[src/rtl/serial_adder.sv]
// -----------------------------------------------------------------------------
// serial_adder
//
// Bit-serial adder: computes A + B + CIN one bit per clock, LSB first, with a
// single full-adder stage and a 1-bit carry register. A WIDTH-bit addition
// occupies WIDTH cycles in RUN, followed by one FIN cycle in which DONE is
// high and SUM/COUT present the freshly completed result.
//
// Parameters
//   WIDTH  operand and sum width in bits (2..32)
//
// Ports
//   CLK    in   1      clock, all state updates on the rising edge
//   RST    in   1      synchronous active-high reset
//   START  in   1      request an addition (accepted in IDLE or FIN)
//   A      in   WIDTH  operand A, sampled on the accepting edge
//   B      in   WIDTH  operand B, sampled on the accepting edge
//   CIN    in   1      carry-in, sampled on the accepting edge
//   SUM    out  WIDTH  registered (A+B+CIN) mod 2^WIDTH
//   COUT   out  1      registered carry-out of the last addition
//   BUSY   out  1      high while in RUN
//   DONE   out  1      one-cycle pulse (the FIN cycle) marking a new result
// -----------------------------------------------------------------------------
module serial_adder #(
    parameter int WIDTH = 8
) (
    input  logic             CLK,
    input  logic             RST,
    input  logic             START,
    input  logic [WIDTH-1:0] A,
    input  logic [WIDTH-1:0] B,
    input  logic             CIN,
    output logic [WIDTH-1:0] SUM,
    output logic             COUT,
    output logic             BUSY,
    output logic             DONE
);

    // Counter must be able to hold WIDTH (it increments past WIDTH-1 on the
    // final RUN edge and simply holds there until the next acceptance).
    localparam int CW = $clog2(WIDTH + 1);

    typedef enum logic [1:0] {
        IDLE = 2'd0,
        RUN  = 2'd1,
        FIN  = 2'd2
    } state_t;

    // Full-adder sum bit.
    function automatic logic fa_sum(input logic a, input logic b, input logic c);
        return a ^ b ^ c;
    endfunction

    // Full-adder carry (majority) bit.
    function automatic logic fa_carry(input logic a, input logic b, input logic c);
        return (a & b) | (a & c) | (b & c);
    endfunction

    state_t           state_r;
    state_t           state_s;

    logic [WIDTH-1:0] a_sh_r;
    logic [WIDTH-1:0] b_sh_r;
    logic [WIDTH-1:0] res_r;
    logic             carry_r;
    logic [CW-1:0]    cnt_r;

    logic [WIDTH-1:0] sum_r;
    logic             cout_r;
    logic             busy_r;
    logic             done_r;

    logic             busy_s;
    logic             done_s;
    logic             accept_s;
    logic             last_s;
    logic             bit_sum_s;
    logic             bit_carry_s;

    // One full-adder stage working on the current LSBs and the carry register.
    always_comb begin
        bit_sum_s   = fa_sum(a_sh_r[0], b_sh_r[0], carry_r);
        bit_carry_s = fa_carry(a_sh_r[0], b_sh_r[0], carry_r);
    end

    // START is honoured only when no addition is running; last_s marks the
    // WIDTH-th RUN edge (counter already holds WIDTH-1 before it).
    always_comb begin
        accept_s = START && ((state_r == IDLE) || (state_r == FIN));
        last_s   = (state_r == RUN) && (cnt_r == CW'(WIDTH - 1));
    end

    // FSM state register.
    always_ff @(posedge CLK) begin
        if (RST) begin
            state_r <= IDLE;
        end else begin
            state_r <= state_s;
        end
    end

    // FSM next-state logic. FIN can chain straight into RUN so that a held
    // START yields back-to-back additions every WIDTH+1 cycles.
    always_comb begin
        state_s = state_r;
        case (state_r)
            IDLE: begin
                if (accept_s) begin
                    state_s = RUN;
                end else begin
                    state_s = IDLE;
                end
            end
            RUN: begin
                if (last_s) begin
                    state_s = FIN;
                end else begin
                    state_s = RUN;
                end
            end
            FIN: begin
                if (accept_s) begin
                    state_s = RUN;
                end else begin
                    state_s = IDLE;
                end
            end
            default: begin
                state_s = IDLE;
            end
        endcase
    end

    // FSM output decode, taken from the next state so that the flopped
    // BUSY/DONE line up exactly with the RUN/FIN states.
    always_comb begin
        busy_s = 1'b0;
        done_s = 1'b0;
        case (state_s)
            IDLE: begin
                busy_s = 1'b0;
                done_s = 1'b0;
            end
            RUN: begin
                busy_s = 1'b1;
                done_s = 1'b0;
            end
            FIN: begin
                busy_s = 1'b0;
                done_s = 1'b1;
            end
            default: begin
                busy_s = 1'b0;
                done_s = 1'b0;
            end
        endcase
    end

    // Status flags as registered outputs.
    always_ff @(posedge CLK) begin
        if (RST) begin
            busy_r <= 1'b0;
            done_r <= 1'b0;
        end else begin
            busy_r <= busy_s;
            done_r <= done_s;
        end
    end

    // Serial datapath: operands shift right so bit 0 is always the bit being
    // added; result bits enter at the MSB so after WIDTH shifts the LSB of the
    // sum has arrived at bit 0.
    always_ff @(posedge CLK) begin
        if (RST) begin
            a_sh_r  <= '0;
            b_sh_r  <= '0;
            res_r   <= '0;
            carry_r <= 1'b0;
            cnt_r   <= '0;
        end else if (accept_s) begin
            a_sh_r  <= A;
            b_sh_r  <= B;
            res_r   <= '0;
            carry_r <= CIN;
            cnt_r   <= '0;
        end else if (state_r == RUN) begin
            a_sh_r  <= {1'b0, a_sh_r[WIDTH-1:1]};
            b_sh_r  <= {1'b0, b_sh_r[WIDTH-1:1]};
            res_r   <= {bit_sum_s, res_r[WIDTH-1:1]};
            carry_r <= bit_carry_s;
            cnt_r   <= cnt_r + CW'(1);
        end else begin
            a_sh_r  <= a_sh_r;
            b_sh_r  <= b_sh_r;
            res_r   <= res_r;
            carry_r <= carry_r;
            cnt_r   <= cnt_r;
        end
    end

    // Visible result: updated only on the FIN-entry edge, straight from the
    // adder stage so the final bit does not need to pass through res_r first.
    // An aborted operation therefore never reaches SUM.
    always_ff @(posedge CLK) begin
        if (RST) begin
            sum_r  <= '0;
            cout_r <= 1'b0;
        end else if (last_s) begin
            sum_r  <= {bit_sum_s, res_r[WIDTH-1:1]};
            cout_r <= bit_carry_s;
        end else begin
            sum_r  <= sum_r;
            cout_r <= cout_r;
        end
    end

    assign SUM  = sum_r;
    assign COUT = cout_r;
    assign BUSY = busy_r;
    assign DONE = done_r;

endmodule
[config.mk]
export PLATFORM = ihp-sg13g2
export DESIGN_NAME = serial_adder
export DESIGN_NICKNAME = d
export VERILOG_FILES = /design/src/rtl/serial_adder.sv
export SDC_FILE = /design/constraint.sdc
export NUM_CORES = 1
export LEC_CHECK = 0
export BUFFER_PORTS_ARGS = -buffer_cell sg13g2_buf_2
export CORE_AREA = 30 30 107 110
export CTS_CLUSTER_DIAMETER = 60
export DETAILED_ROUTE_END_ITERATION = 8
export DIE_AREA = 0 0 137 140
export HOLD_SLACK_MARGIN = 0.05
export PLACE_DENSITY = 0.86
export SKIP_LAST_GASP = 1
export SLEW_MARGIN = 20
export SYNTH_ARGS = -nofsm -noshare
export SYNTH_HDL_FRONTEND = slang
export SYNTH_SLANG_ARGS = --single-unit
[constraint.sdc]
create_clock -name CLK -period 1 [get_ports CLK]
set_input_delay 0.2 -clock CLK [delete_from_list [all_inputs] [get_ports CLK]]
set_output_delay 0.2 -clock CLK [all_outputs]
set_load 0.02 [all_outputs]
[ihp-sg13g2_excerpts/config.mk]
# Excerpt of ihp-sg13g2/config.mk
# The design's config.mk overrides what is set with ?=.
export DONT_USE_CELLS += \
sg13g2_lgcp_1 \
sg13g2_sighold \
sg13g2_slgcp_1 \
sg13g2_dfrbp_2
export CORE_MARGIN ?= 17.5
export PLACE_DENSITY ?= 0.65
export MIN_ROUTING_LAYER    ?= Metal2
export MAX_ROUTING_LAYER    ?= Metal5
[ihp-sg13g2_excerpts/tech.lef]
# Excerpt of ihp-sg13g2/lef/sg13g2_tech.lef
LAYER Metal1
  TYPE ROUTING ;
  DIRECTION HORIZONTAL ;
  PITCH 0.42 ;
  WIDTH 0.16 ;
END Metal1
LAYER Metal2
  TYPE ROUTING ;
  DIRECTION VERTICAL ;
  PITCH 0.48 ;
  WIDTH 0.20 ;
END Metal2
LAYER Metal3
  TYPE ROUTING ;
  DIRECTION HORIZONTAL ;
  PITCH 0.42 ;
  WIDTH 0.20 ;
END Metal3
LAYER Metal4
  TYPE ROUTING ;
  DIRECTION VERTICAL ;
  PITCH 0.48 ;
  WIDTH 0.20 ;
END Metal4
LAYER Metal5
  TYPE ROUTING ;
  DIRECTION HORIZONTAL ;
  PITCH 0.42 ;
  WIDTH 0.20 ;
END Metal5
# Excerpt of ihp-sg13g2/lef/sg13g2_stdcell.lef
SITE CoreSite
  CLASS CORE ;
  SIZE 0.48 BY 3.78 ;
END CoreSite
[ihp-sg13g2_excerpts/setRC.tcl]
# Excerpt of ihp-sg13g2/setRC.tcl
# Resistance in kohm and capacitance in pF, per um of wire. Final timing uses extracted values instead.
set_layer_rc -layer Metal2 -resistance 2.53519E-03 -capacitance 1.69121E-04
set_layer_rc -layer Metal3 -resistance 1.54329E-03 -capacitance 1.82832E-04
set_layer_rc -layer Metal4 -resistance 6.31424E-04 -capacitance 1.66454E-04
set_layer_rc -layer Metal5 -resistance 6.84051E-04 -capacitance 8.57431E-05
set_wire_rc -signal -resistance 2.07259E-03 -capacitance 1.73072E-04
set_wire_rc -clock -resistance 2.48603E-03 -capacitance 1.44812E-04
[ihp-sg13g2_excerpts/cells.lib]
/* An excerpt, not the whole library; the values are those that the flow read. It holds, for a
   selection of cell families, the type with the most total area after synthesis of the first run.
   It also covers part of the worst setup path after layout of the first run. Some of that path's
   arcs have their delay table, in full. Other cells, attributes and tables are omitted. */
/* ihp-sg13g2/lib/sg13g2_stdcell_typ_1p20V_25C.lib */
library (sg13g2_stdcell_typ_1p20V_25C) {
  delay_model : table_lookup;
  capacitive_load_unit (1,pf);
  leakage_power_unit : "1pW";
  time_unit : "1ns";
  voltage_unit : "1V";
  nom_temperature : 25;
  nom_voltage : 1.2;
  operating_conditions (sg13g2_stdcell_typ_1p20V_25C) {
    process : 1;
    temperature : 25;
    voltage : 1.2;
  }
  lu_table_template (TIMING_DELAY_7x7ds1) {
    variable_1 : input_net_transition;
    variable_2 : total_output_net_capacitance;
  }
  cell (sg13g2_a21oi_1) {
    area : 9.072;
    cell_leakage_power : 114.477;
    pin (Y) {
      direction : "output";
      function : "!((A1*A2)+B1)";
      max_capacitance : 0.3;
    }
    pin (A1) {
      direction : "input";
      capacitance : 0.00301392;
    }
    pin (A2) {
      direction : "input";
      capacitance : 0.00304949;
    }
    pin (B1) {
      direction : "input";
      capacitance : 0.00287829;
    }
  }
  cell (sg13g2_buf_4) {
    area : 14.5152;
    pin (X) {
      direction : "output";
      function : "A";
      max_capacitance : 1.2;
      timing () {
        related_pin : "A";
        timing_sense : positive_unate;
        timing_type : combinational;
        cell_fall (TIMING_DELAY_7x7ds1) {
          index_1 ("0.0186, 0.0966, 0.174, 0.3294, 0.6408, 1.263, 2.5074");
          index_2 ("0.001, 0.0936, 0.156, 0.2592, 0.432, 0.72, 1.2");
          values ( \
            "0.0624446, 0.126646, 0.162059, 0.219971, 0.3164, 0.47678, 0.744084", \
            "0.0998451, 0.165055, 0.200625, 0.258456, 0.354944, 0.515315, 0.782426", \
            "0.124525, 0.191821, 0.227359, 0.285247, 0.381483, 0.541902, 0.809068", \
            "0.159644, 0.231784, 0.267445, 0.325087, 0.421314, 0.581694, 0.848629", \
            "0.206049, 0.287523, 0.324136, 0.381138, 0.476863, 0.636349, 0.903047", \
            "0.260422, 0.356317, 0.393672, 0.451581, 0.546171, 0.704788, 0.970741", \
            "0.316414, 0.433542, 0.476436, 0.536923, 0.632485, 0.792146, 1.05667" \
          );
        }
      }
    }
    pin (A) {
      direction : "input";
      capacitance : 0.00370215;
    }
  }
  cell (sg13g2_dfrbpq_1) {
    area : 48.9888;
    cell_leakage_power : 510.516;
    pin (Q) {
      direction : "output";
      function : "IQ";
      max_capacitance : 0.3;
    }
    pin (CLK) {
      direction : "input";
      capacitance : 0.00276968;
    }
    pin (D) {
      direction : "input";
      capacitance : 0.00141962;
    }
    pin (RESET_B) {
      direction : "input";
      capacitance : 0.00508666;
    }
    ff (IQ,IQN) {
      clear : "RESET_B'";
      clocked_on : "CLK";
      next_state : "D";
    }
  }
  cell (sg13g2_nand2_1) {
    area : 7.2576;
    cell_leakage_power : 81.2456;
    pin (Y) {
      direction : "output";
      function : "!(A*B)";
      max_capacitance : 0.3;
    }
    pin (A) {
      direction : "input";
      capacitance : 0.00288593;
    }
    pin (B) {
      direction : "input";
      capacitance : 0.00297812;
    }
  }
  cell (sg13g2_nand3_1) {
    area : 9.072;
    pin (Y) {
      direction : "output";
      function : "!(A*B*C)";
      max_capacitance : 0.3;
      timing () {
        related_pin : "A";
        timing_sense : negative_unate;
        timing_type : combinational;
        cell_fall (TIMING_DELAY_7x7ds1) {
          index_1 ("0.0186, 0.0966, 0.174, 0.3294, 0.6408, 1.263, 2.5074");
          index_2 ("0.001, 0.0234, 0.039, 0.0648, 0.108, 0.18, 0.3");
          values ( \
            "0.0439296, 0.180243, 0.273306, 0.426913, 0.684112, 1.11264, 1.82685", \
            "0.0694206, 0.217081, 0.310674, 0.464647, 0.722055, 1.15111, 1.86538", \
            "0.0856332, 0.252329, 0.347774, 0.502035, 0.759518, 1.18809, 1.90242", \
            "0.108146, 0.311207, 0.416124, 0.575859, 0.834069, 1.2623, 1.97746", \
            "0.140848, 0.401689, 0.527262, 0.708536, 0.98259, 1.41476, 2.12781", \
            "0.187646, 0.531913, 0.692326, 0.915855, 1.23504, 1.70455, 2.43509", \
            "0.254861, 0.712685, 0.926169, 1.21319, 1.61689, 2.17871, 2.99382" \
          );
        }
      }
    }
    pin (A) {
      direction : "input";
      capacitance : 0.00287977;
    }
    pin (B) {
      direction : "input";
      capacitance : 0.00300949;
    }
    pin (C) {
      direction : "input";
      capacitance : 0.00297917;
    }
  }
}
# After elaboration in Yosys (flattened, before gate mapping)
# Index checks and enable logic that the tools add are counted.
# totals
wordCells	41
regBits	42
output_inout_bits	11
in_bits	20
# classes
reduce_logical	7
n_bitwise	7
add_sub_neg	1
muxes	11
eq_ne	5
# op_table
op	n
two-way mux 8 bit	4
two-way mux 1 bit	5
adder 4 x 1 -> 4 bit (second input constant)	1
== test 2 x 1 -> 1 bit (second input constant)	2
== test 2 bit (second input constant)	2
== test 4 x 3 -> 1 bit (second input constant)	1
one-hot mux 2 bit (2 select lines)	1
OR reduction 2 bit	2
AND 1 bit	3
logical AND 1 bit	2
logical NOT 2 bit	1
two-way mux 2 bit	1
OR 1 bit	2
nonzero test 2 bit	1
bitwise XOR 1 bit	2
logical OR 1 bit	1

# Depth between registers and ports, before layout
# Gate-level depths: netlist of the first run.
# logic_depth
word_depth	7
mapped_depth	6
ltp_nobuf	4

# Least setup slack after synthesis of the first run
# No wires, ideal clock.
# synth_path
path_type	register to register
startpoint	register, netlist name BUSY
endpoint	register cout_r (netlist: COUT)
path_buffers	2
synth_period_minus_slack_ps	904
required_time_ps	874
setup_time_ps	126
setup_slack_ps	96
arrival_time_ps	778
path_stages_with_launch	7
path_cell_list	dfrbpq_1 -> nand2b_1 -> buf_4 -> or3_2 -> buf_4 -> nand2_1 -> a21oi_1
# synth_rtl
element	line	source
end signal, assigned	210	cout_r <= bit_carry_s;
end signal, assigned	213	cout_r <= cout_r;
end, declared	69	logic cout_r;

# Worst setup path after layout of the first run
# layout_path
startpoint	register cnt_r[0]
endpoint	register sum_r[6] (netlist: SUM[6])
# layout_between
elab_chain_len	2
# layout_lines
element	line	source
start, declared	66	logic [CW-1:0] cnt_r;
start signal, assigned	191	cnt_r <= cnt_r + CW'(1);
start signal, assigned	197	cnt_r <= cnt_r;
== test 4 x 3 -> 1 bit	90	last_s = (state_r == RUN) && (cnt_r == CW'(WIDTH - 1));
logical AND 1 bit	90	
end signal, assigned	209	sum_r <= {bit_sum_s, res_r[WIDTH-1:1]};
end signal, assigned	212	sum_r <= sum_r;
end, declared	68	logic [WIDTH-1:0] sum_r;
# No other way between the ends.
# A chain may end at the register's enable or synchronous reset.

# The excerpt's cells in the synthesized netlist of the first run
# synth_cell_usage
lib_cell	n	total_area_um2
dfrbpq_1	39	1910.6
nand2_1	48	348.4
a21oi_1	34	308.4
buf_4	4	58.1
nand3_1	2	18.1
other types (15)	50	514.6
all cells	177	3158.2

# Slew, load and delay along the final worst setup path of the first run
# Loads are pin plus wire capacitance. Wire resistance can move a delay away from a plain table lookup.
# layout_path_start
path_type	register to register
launch_clock_arrival_ns	0.2244
# layout_arcs
lib_cell	arc	edge_in_out	wire_delay_in_ns	input_slew_ns	load_cap_pF	cell_delay_ns
dfrbpq_1	CLK -> Q	rise -> rise	0.0000	0.0406	0.0190	0.2192
nand3_1	A -> Y	rise -> fall	0.0002	0.0846	0.0123	0.1393
or3_2	C -> X	fall -> fall	0.0001	0.1276	0.0221	0.2298
buf_4	A -> X	fall -> fall	0.0001	0.0700	0.0332	0.1093
nand2_1	B -> Y	fall -> rise	0.0009	0.0400	0.0040	0.0426
a21oi_1	A2 -> Y	rise -> fall	0.0000	0.0330	0.0034	0.0594
# layout_path_end
arrival_time_ns	1.0254
required_time_ns	1.1029
setup_slack_ns	0.0775

==> impl_metrics.tcl, run 1 <==
set metrics [dict create \
    syn_area_um2 3160 \
    grt_max_degree 9 \
    io_buffers 30 \
    layout_min_cycle_time_ns 0.923 \
    critPathTopFamily "simple AND/OR/NAND/NOR gates" \
    gp_congestion 0.495 \
    synth_simple_gate_area_share_pct 16.5 \
    slew_viol_final 0 \
    core_area_um2 6060 \
    tap-cell-count 0 \
    fin_cells 267 \
    drv_fanout 0 \
    place_hpwl_um 4470 \
    antenna_cells 0 \
    via_per_inst 5.03 \
    dieArea_um2 19200 \
    maxSlewHeadroom_pct 93.6 \
    synth_compound_area_share_pct 16.2 \
    htreeDepth 3 \
    wl_metal3_um 2200 \
    worst_pin_slew_ns 0.159 \
    routedWlPerCell_um 20.3 \
    wl_metal2_um 3190 \
    utilization_pct 65.0 \
    synth_top_area_share_pct 60.5 \
    syn2layout_area_growth_pct 24.8 \
    synthCells 177 \
    synth_top_area_cell "dfrbpq_1" \
    die_w_um 137 \
    cp-end-kind "flop" \
    drt-total-wl_um 5420 \
    cp_num_buf_inv 1 \
    placementRows 21 \
    ioPinCount 31 \
    fillers 301 \
    drive_above_1_share_pct 19.5 \
    vias 1344 \
    avgSynthCellArea_um2 17.8 \
    rsz0062_at_grt "no" \
    path_class "flop to flop" \
    synthMuxAreaShare_pct 0 \
    critPathSlowestCell "or3_2" \
    crit_chain "nand3_1 -> or3_2 -> buf_4 -> nand2_1 -> a21oi_1" \
    drt_iter0_markers 85 \
    seq_area_frac_synth_pct 60.5 \
    finalSetupViolCount 0 \
    ys_ff_latch 39 \
    dr_wl_metal4_um 30 \
    numClockSinks 39 \
    status "finished, final reports clean" \
    synth_comb_area_leader "simple AND/OR/NAND/NOR gates" \
    post-place-ws_ns 0.0358 \
    drc 0 \
    first_pass_iters 4 \
    cts_buffer_depth 2 \
    ff_latch_area_um2 1910 \
    dr.max_layer_used "Metal4" \
    fmax_mhz 1080 \
    cellPowerDensity_nw_per_um2 776 \
    hold_viol 0 \
    grt_pass1_vias 1445 \
    multi_input_area_um2 1110 \
    fin_worst_skew_ns 0.00319 \
    worst_slack_ns 0.0775 \
    grt_first_pass_wirelength_um 8760 \
    cp-start-kind "flop" \
    nNetsFinal 288 \
    ys.warnings.count 1 \
    cp.arrival_ns 1.03 \
    dpl.cell_count 257 \
    initial_utilization_pct 52.1 \
    irDropWorstVdd_mv 5.73 \
    cts_buffers 9 \
    leakagePower_nw 152 \
    ant_nets 0 \
    hp-class "input pin to flop" \
    fin_crit_sh_pct 92.3 \
    cts_tree "built" \
    antenna_found_initial 0 \
    die_h_um 140 \
    clkLatencyLatePin_ns 0.22 \
    crit_fanout 8 \
    cap_violations 0 \
    critPathRequiredTime_ns 1.10 \
    ys_types 20 \
    slowest_delay_ns 0.23 \
    grt_usage_pct 4.08 \
    grt-ovfl-total 0 \
    finalSetupTns_ns 0 \
    yosys.area_share.xor_xnor_pct 2.30 \
    cts_setup_buffers 0 \
    cts.clk_slew.worst_paths_ns 0.04 \
    cts_root_buffer "buf_4" \
    synth_area_leaders "dfrbpq_1 60%, nand2_1 11%, a21oi_1 9.8%" \
]
[power breakdown]
| group | internal [mW] | switching (mW) | total (mW) |
|---|---|---|---|
| Sequential | 2.17 | 0.0226 | 2.19 |
| Combinational | 0.0892 | 0.116 | 0.205 |
| Clock | 0.332 | 0.327 | 0.659 |
[cells in the mapped netlist (all sizes together)]
cell	number
nor2b	2
nand2b	3
nor3	1
and2	1
xnor2	3
dfrbpq	39
o21ai	2
xor2	2
nor2	9
a21oi	34
buf	12
nand2	48
tiehi	1
or3	1
nand3	2
a22oi	17
[registers in the layout (all words and copies together), names as in the netlist]
register and cells:
COUT 1, BUSY 1, b_sh_r 8, state_r 1, cnt_r 4, res_r 7, a_sh_r 8, SUM 8
carry_r 1
[worst register-to-register path, stage by stage, from the launching register on]
cell	delay, ns
dfrbpq_1	0.22
nand3_1	0.14
or3_2	0.23
buf_4	0.11
nand2_1	0.04
a21oi_1	0.06
[final cells by class]
class	count	area share, %
sequential	39	48.5
clock buffer	9	3.31
clock inverter	1	0.138
timing repair buffer	54	12.8
multi-input combinational	125	28.1
tie	39	7.18
[logic make-up after synthesis]
kind of cell | after synthesis
simple gates | 67
compound gates | 53
flops | 39
buf+inv | 12
xor+xnor | 5
other cells | 1
[timing repair]
action,4_1_cts,5_1_grt
gates resized for setup,0,5
hold buffers,0,0
endpoints found under the setup margin,0,24
[per-layer routing]
layer	up-vias	global-route usage [%]
Metal4	0	0
Metal3	6	6.05
Metal2	560	10.9
Metal1	778	-
Metal5	-	0
[final timing paths]
| check | start | to | slack [ns] | cells after the start |
|---|---|---|---|---|
| hold reg to reg | SUM[1]$_SDFFE_PP0P_ | SUM[1]$_SDFFE_PP0P_ | 0.30 | 2 |
| hold / removal | RST | b_sh_r[6]$_SDFFE_PP0P_ | 0.14 | 2 |
| setup / recovery | cnt_r[0]$_SDFFE_PP0P_ | SUM[6]$_SDFFE_PP0P_ | 0.08 | 5 |
| setup reg to reg | cnt_r[0]$_SDFFE_PP0P_ | SUM[6]$_SDFFE_PP0P_ | 0.08 | 5 |
[per-stage QoR]
stage / power (mW) / hold WS (ns) / area [um2]
finish: 3.06 / 0.138 / 3940
floorplan: 2.35 / 0.273 / 3430
global route: 3.17 / 0.136 / 3940
global placement: 2.41 / 0.285 / 3790
detailed placement: 2.42 / 0.290 / 3790
CTS: 3.08 / 0.128 / 3930
[cells in the final DEF (no fill, tap or decap)]
master	Yosys	final
nand2b_1	3	3
o21ai_1	2	2
tiehi	1	39
nor2b_2	0	1
buf_8	1	2
dfrbpq_1	39	39
buf_1	5	15
or3_2	1	1
inv_1	0	1
and2_1	1	1
xnor2_1	3	3
a22oi_1	17	17
nor2_2	1	1
buf_4	4	11
nor2b_1	2	1
a21oi_1	34	34
xor2_1	2	2
nand3_1	2	2
buf_2	2	35
nor2_1	8	8
nor3_2	1	1
nand2_1	48	48
Note: power is estimated with default switching activity, not from simulation.
==> inputs of run 2 (changes only) <==
--- a/constraint.sdc
+++ b/constraint.sdc
@@ -3,2 +3,2 @@
 set_output_delay 0.2 -clock CLK [all_outputs]
-set_load 0.02 [all_outputs]
+set_load 0.05 [all_outputs]
==> impl_metrics.tcl, run 2 (synthesis results as in run 1) <==
set metrics [dict create \
    layout_min_cycle_time_ns 0.946 \
    dpl.cell_count 254 \
    syn2layout_area_growth_pct 24.9 \
    first_pass_iters 4 \
    antenna_cells 0 \
    critPathRequiredTime_ns 1.09 \
    drc 0 \
    crit_path_start "BUSY$_SDFF_PP0_" \
    cp-end-kind "flop" \
    drt-total-wl_um 5780 \
    tap-cell-count 0 \
    status "finished, final reports clean" \
    irDropWorstVdd_mv 14.7 \
    fillers 312 \
    worst_pin_slew_ns 0.215 \
    use_metal4_pct 0 \
    r2r_start "BUSY$_SDFF_PP0_" \
    routedWlPerCell_um 21.3 \
    layout.cells.most_common "nand2_1" \
    fin_cells 271 \
    mostFrequentLayoutCells "48 x nand2_1, 39 x tiehi, 38 x dfrbpq_1, 36 x buf_2, 34 x a21oi_1" \
    die_w_um 137 \
    cts_hold_buf 0 \
    reg2reg_to "b_sh_r[6]$_SDFFE_PP0P_" \
    cts_buffers 9 \
    nNetsFinal 286 \
    finalPower_mw 3.16 \
    hp-class "input pin to flop" \
    worst_slack_ns 0.0541 \
    cap_violations 0 \
    grt_use_metal2_pct 12.0 \
    io_buffers 30 \
    cts_buffer_depth 2 \
    vias 1386 \
    path_class "flop to flop" \
    cts_tree "built" \
    grt_busiest_layer "Metal2" \
    place_hpwl_um 4520 \
    slew_viol_final 0 \
    drv_fanout 0 \
    gp_congestion 0.495 \
    clkLatencyLatePin_ns 0.22 \
    fin_area_um2 3940 \
    grt_pass1_vias 1420 \
    core_area_um2 6060 \
    leakagePower_nw 149 \
    dr_wl_metal4_um 59 \
    drt_iter0_markers 54 \
    cts_root_buffer "buf_4" \
    grt_use_metal3_pct 5.91 \
    utilization_pct 65.1 \
    hold_ws_ns 0.130 \
    fin_crit_sh_pct 94.6 \
    crit_fanout 8 \
    rsz0062_at_grt "yes" \
    fin_worst_skew_ns 0.00555 \
    finalSetupTns_ns 0 \
    grt_max_degree 9 \
    holdPathStages 2 \
    ff2ff_setup_slack_ns 0.05 \
    grt-ovfl-total 0 \
    cp-start-kind "flop" \
    fmax_mhz 1060 \
    cellPowerDensity_nw_per_um2 801 \
    numClockSinks 39 \
    grt_usage_pct 4.28 \
    dieArea_um2 19200 \
    finalSetupViolCount 0 \
    ff_latch_area_um2 1910 \
    placed_area_um2 3760 \
    antenna_found_initial 0 \
    wl_metal2_um 3350 \
    die_h_um 140 \
    min_from "RST" \
    hold_end "b_sh_r[0]$_SDFFE_PP0P_" \
    ioPinCount 31 \
    drive_above_1_share_pct 19.2 \
    wl_metal3_um 2370 \
    grt_first_pass_wirelength_um 9140 \
    initial_utilization_pct 52.1 \
    cts.clk_slew.worst_paths_ns 0.04 \
    post-place-ws_ns 0.0242 \
    placementRows 21 \
    r2r_cells 6 \
    multi_input_area_um2 1100 \
    htreeDepth 3 \
    hold_viol 0 \
    cp.arrival_ns 1.04 \
    ant_nets 0 \
    via_per_inst 5.11 \
    maxSlewHeadroom_pct 91.4 \
]
-- run 2: timing repair --
action / 4_1_cts / 5_1_grt
endpoints found under the hold margin: 0 / 0
setup buffers: 0 / 1
gates resized for setup: 0 / 1
endpoints found under the setup margin: 0 / 12
-- run 2: power breakdown --
group / switching [mW] / total (mW) / internal [mW]
registers: 0.0208 / 2.19 / 2.17
clock network: 0.365 / 0.766 / 0.400
logic: 0.124 / 0.203 / 0.0792
-- run 2: worst max path at each step --
stage                                        end  slack [ns]  cells after the start
after floorplan                COUT$_SDFFE_PP0P_       0.007                      6
after global placement    a_sh_r[0]$_SDFFE_PP0P_        0.08                      5
after detailed placement  b_sh_r[6]$_SDFFE_PP0P_        0.02                      4
after CTS                 b_sh_r[6]$_SDFFE_PP0P_        0.01                      4
after global routing      a_sh_r[0]$_SDFFE_PP0P_       -0.01                      5
final                     b_sh_r[6]$_SDFFE_PP0P_        0.05                      6
-- run 2: layer usage --
| layer | part of all wire, % | up-vias |
|---|---|---|
| Metal1 | - | 777 |
| Metal2 | 58 | 597 |
| Metal3 | 41 | 12 |
| Metal4 | 1.0 | 0 |
| Metal5 | 0 | - |
-- run 2: area by class of cell --
cell class	count	share of cell area [%]
tie	39	7.18
multi-input combinational	125	28.0
sequential	39	48.5
clock inverter	1	0.138
timing repair buffer	52	11.8
clock buffer	15	4.42
-- run 2: worst max-delay path, stage by stage (launching register included) --
cell      delay [ns]
dfrbpq_2        0.19
buf_1           0.08
nor2b_1         0.13
buf_1           0.12
buf_4           0.12
a22oi_1         0.08
a21oi_1         0.10
==> inputs of run 3 (changes only) <==
Settings changed: CTS_BUF_LIST set to sg13g2_buf_4.
==> impl_metrics.tcl, run 3 (synthesis results as in run 1) <==
set metrics [dict create \
    status "finished, final reports clean" \
    placed_area_um2 3760 \
    cpMostUsedCell "buf_1" \
    fin_cells 271 \
    grt_first_pass_wirelength_um 9070 \
    fin_area_um2 3930 \
    core_area_um2 6060 \
    tap-cell-count 0 \
    hold_ws_ns 0.112 \
    fin_worst_skew_ns 0.00722 \
    cts_tree "built" \
    layout_min_cycle_time_ns 0.937 \
    ant_nets 0 \
    antenna_found_initial 0 \
    path_class "flop to flop" \
    clkLatencyLatePin_ns 0.23 \
    fmax_mhz 1070 \
    cp-start-kind "flop" \
    hp-class "input pin to flop" \
    drc 0 \
    dr_wl_metal4_um 56 \
    cp_num_buf_inv 3 \
    ioPinCount 31 \
    nNetsFinal 286 \
    die_w_um 137 \
    vias 1396 \
    initial_utilization_pct 52.1 \
    gp_congestion 0.495 \
    critPathSlowestCell "dfrbpq_2" \
    cts_buffer_depth 2 \
    syn2layout_area_growth_pct 24.5 \
    fillers 315 \
    htreeDepth 3 \
    cap_violations 0 \
    slew_viol_final 0 \
    critPathRequiredTime_ns 1.09 \
    die_h_um 140 \
    grt_usage_pct 4.27 \
    numClockSinks 39 \
    crit_fanout 8 \
    dpl.cell_count 254 \
    antenna_cells 0 \
    finalSetupViolCount 0 \
    fin_crit_sh_pct 93.7 \
    worst_pin_slew_ns 0.214 \
    cp-end-kind "flop" \
    first_pass_iters 4 \
    dieArea_um2 19200 \
    cp.arrival_ns 1.03 \
    layout.cells.most_common "nand2_1" \
    cts_buffers 9 \
    grt_pass1_vias 1410 \
    drive_above_1_share_pct 19.2 \
    grt_max_degree 9 \
    routedWlPerCell_um 21.2 \
    cts_root_buffer "buf_4" \
    cts.clk_slew.worst_paths_ns 0.04 \
    worst_slack_ns 0.0630 \
    wl_metal3_um 2360 \
    crit_chain "buf_1 -> nor2b_1 -> buf_1 -> buf_4 -> a22oi_1 -> a21oi_1" \
    via_per_inst 5.15 \
    mostFrequentLayoutCells "48 x nand2_1, 39 x tiehi, 38 x dfrbpq_1, 36 x buf_2, 34 x a21oi_1" \
    cellPowerDensity_nw_per_um2 793 \
    critPathTopFamily "buffers and inverters" \
    placementRows 21 \
    grt-ovfl-total 0 \
    cts_hold_buf 0 \
    io_buffers 30 \
    leakagePower_nw 148 \
    finalSetupTns_ns 0 \
    irDropWorstVdd_mv 11.2 \
    drt_iter0_markers 48 \
    post-place-ws_ns 0.0242 \
    wl_metal2_um 3340 \
    maxSlewHeadroom_pct 91.5 \
    drt-total-wl_um 5750 \
    place_hpwl_um 4520 \
    slowest_delay_ns 0.19 \
    hold_viol 0 \
    drv_fanout 0 \
    rsz0062_at_grt "yes" \
    dr.max_layer_used "Metal4" \
]
[run 3: changes by cell type in the layout (fill, tap and decap cells not counted), sizes merged]
cell	change
buf	-6
inv	+6
[run 3: metal layers]
metal | vias up | GRT usage [%]
Metal5 | - | 0
Metal4 | 0 | 0
Metal3 | 14 | 5.94
Metal2 | 602 | 11.9
Metal1 | 780 | -
[run 3: worst paths after layout]
kind / cells past startpoint / slack, ns / endpoint / startpoint
max: 6 / 0.06 / b_sh_r[6]$_SDFFE_PP0P_ / BUSY$_SDFF_PP0_
min: 2 / 0.11 / b_sh_r[0]$_SDFFE_PP0P_ / RST
max reg2reg: 6 / 0.06 / b_sh_r[6]$_SDFFE_PP0P_ / BUSY$_SDFF_PP0_
min reg2reg: 2 / 0.30 / SUM[0]$_SDFFE_PP0P_ / res_r[1]$_SDFFE_PP0P_
[run 3: cell type report]
cell class | instances | area [um2] | share of cell area (%)
Clock inverter | 7 | 38.1 | 0.969
Multi-Input combinational cell | 125 | 1100 | 28.1
Timing Repair Buffer | 52 | 464 | 11.8
Clock buffer | 9 | 131 | 3.32
Tie cell | 39 | 283 | 7.20
Sequential cell | 39 | 1910 | 48.6
[run 3: per-stage QoR]
| stage | power [mW] | utilization (%) |
|---|---|---|
| 2_1_floorplan | 2.35 | - |
| 6_report | 3.12 | 64.9 |
| 5_1_grt | 3.21 | 64.9 |
| 4_1_cts | 3.13 | 64.8 |
| 3_5_place_dp | 2.42 | 62.0 |
| 3_3_place_gp | 2.41 | 62.0 |
[run 3: power by group]
group	internal [mW]	switching (mW)
logic	0.0792	0.123
clock network	0.351	0.373
registers	2.17	0.0207
[run 3: what timing repair did]
action	CTS	global route
setup buffers	0	1
setup endpoints to repair	0	12
resized for setup	0	1
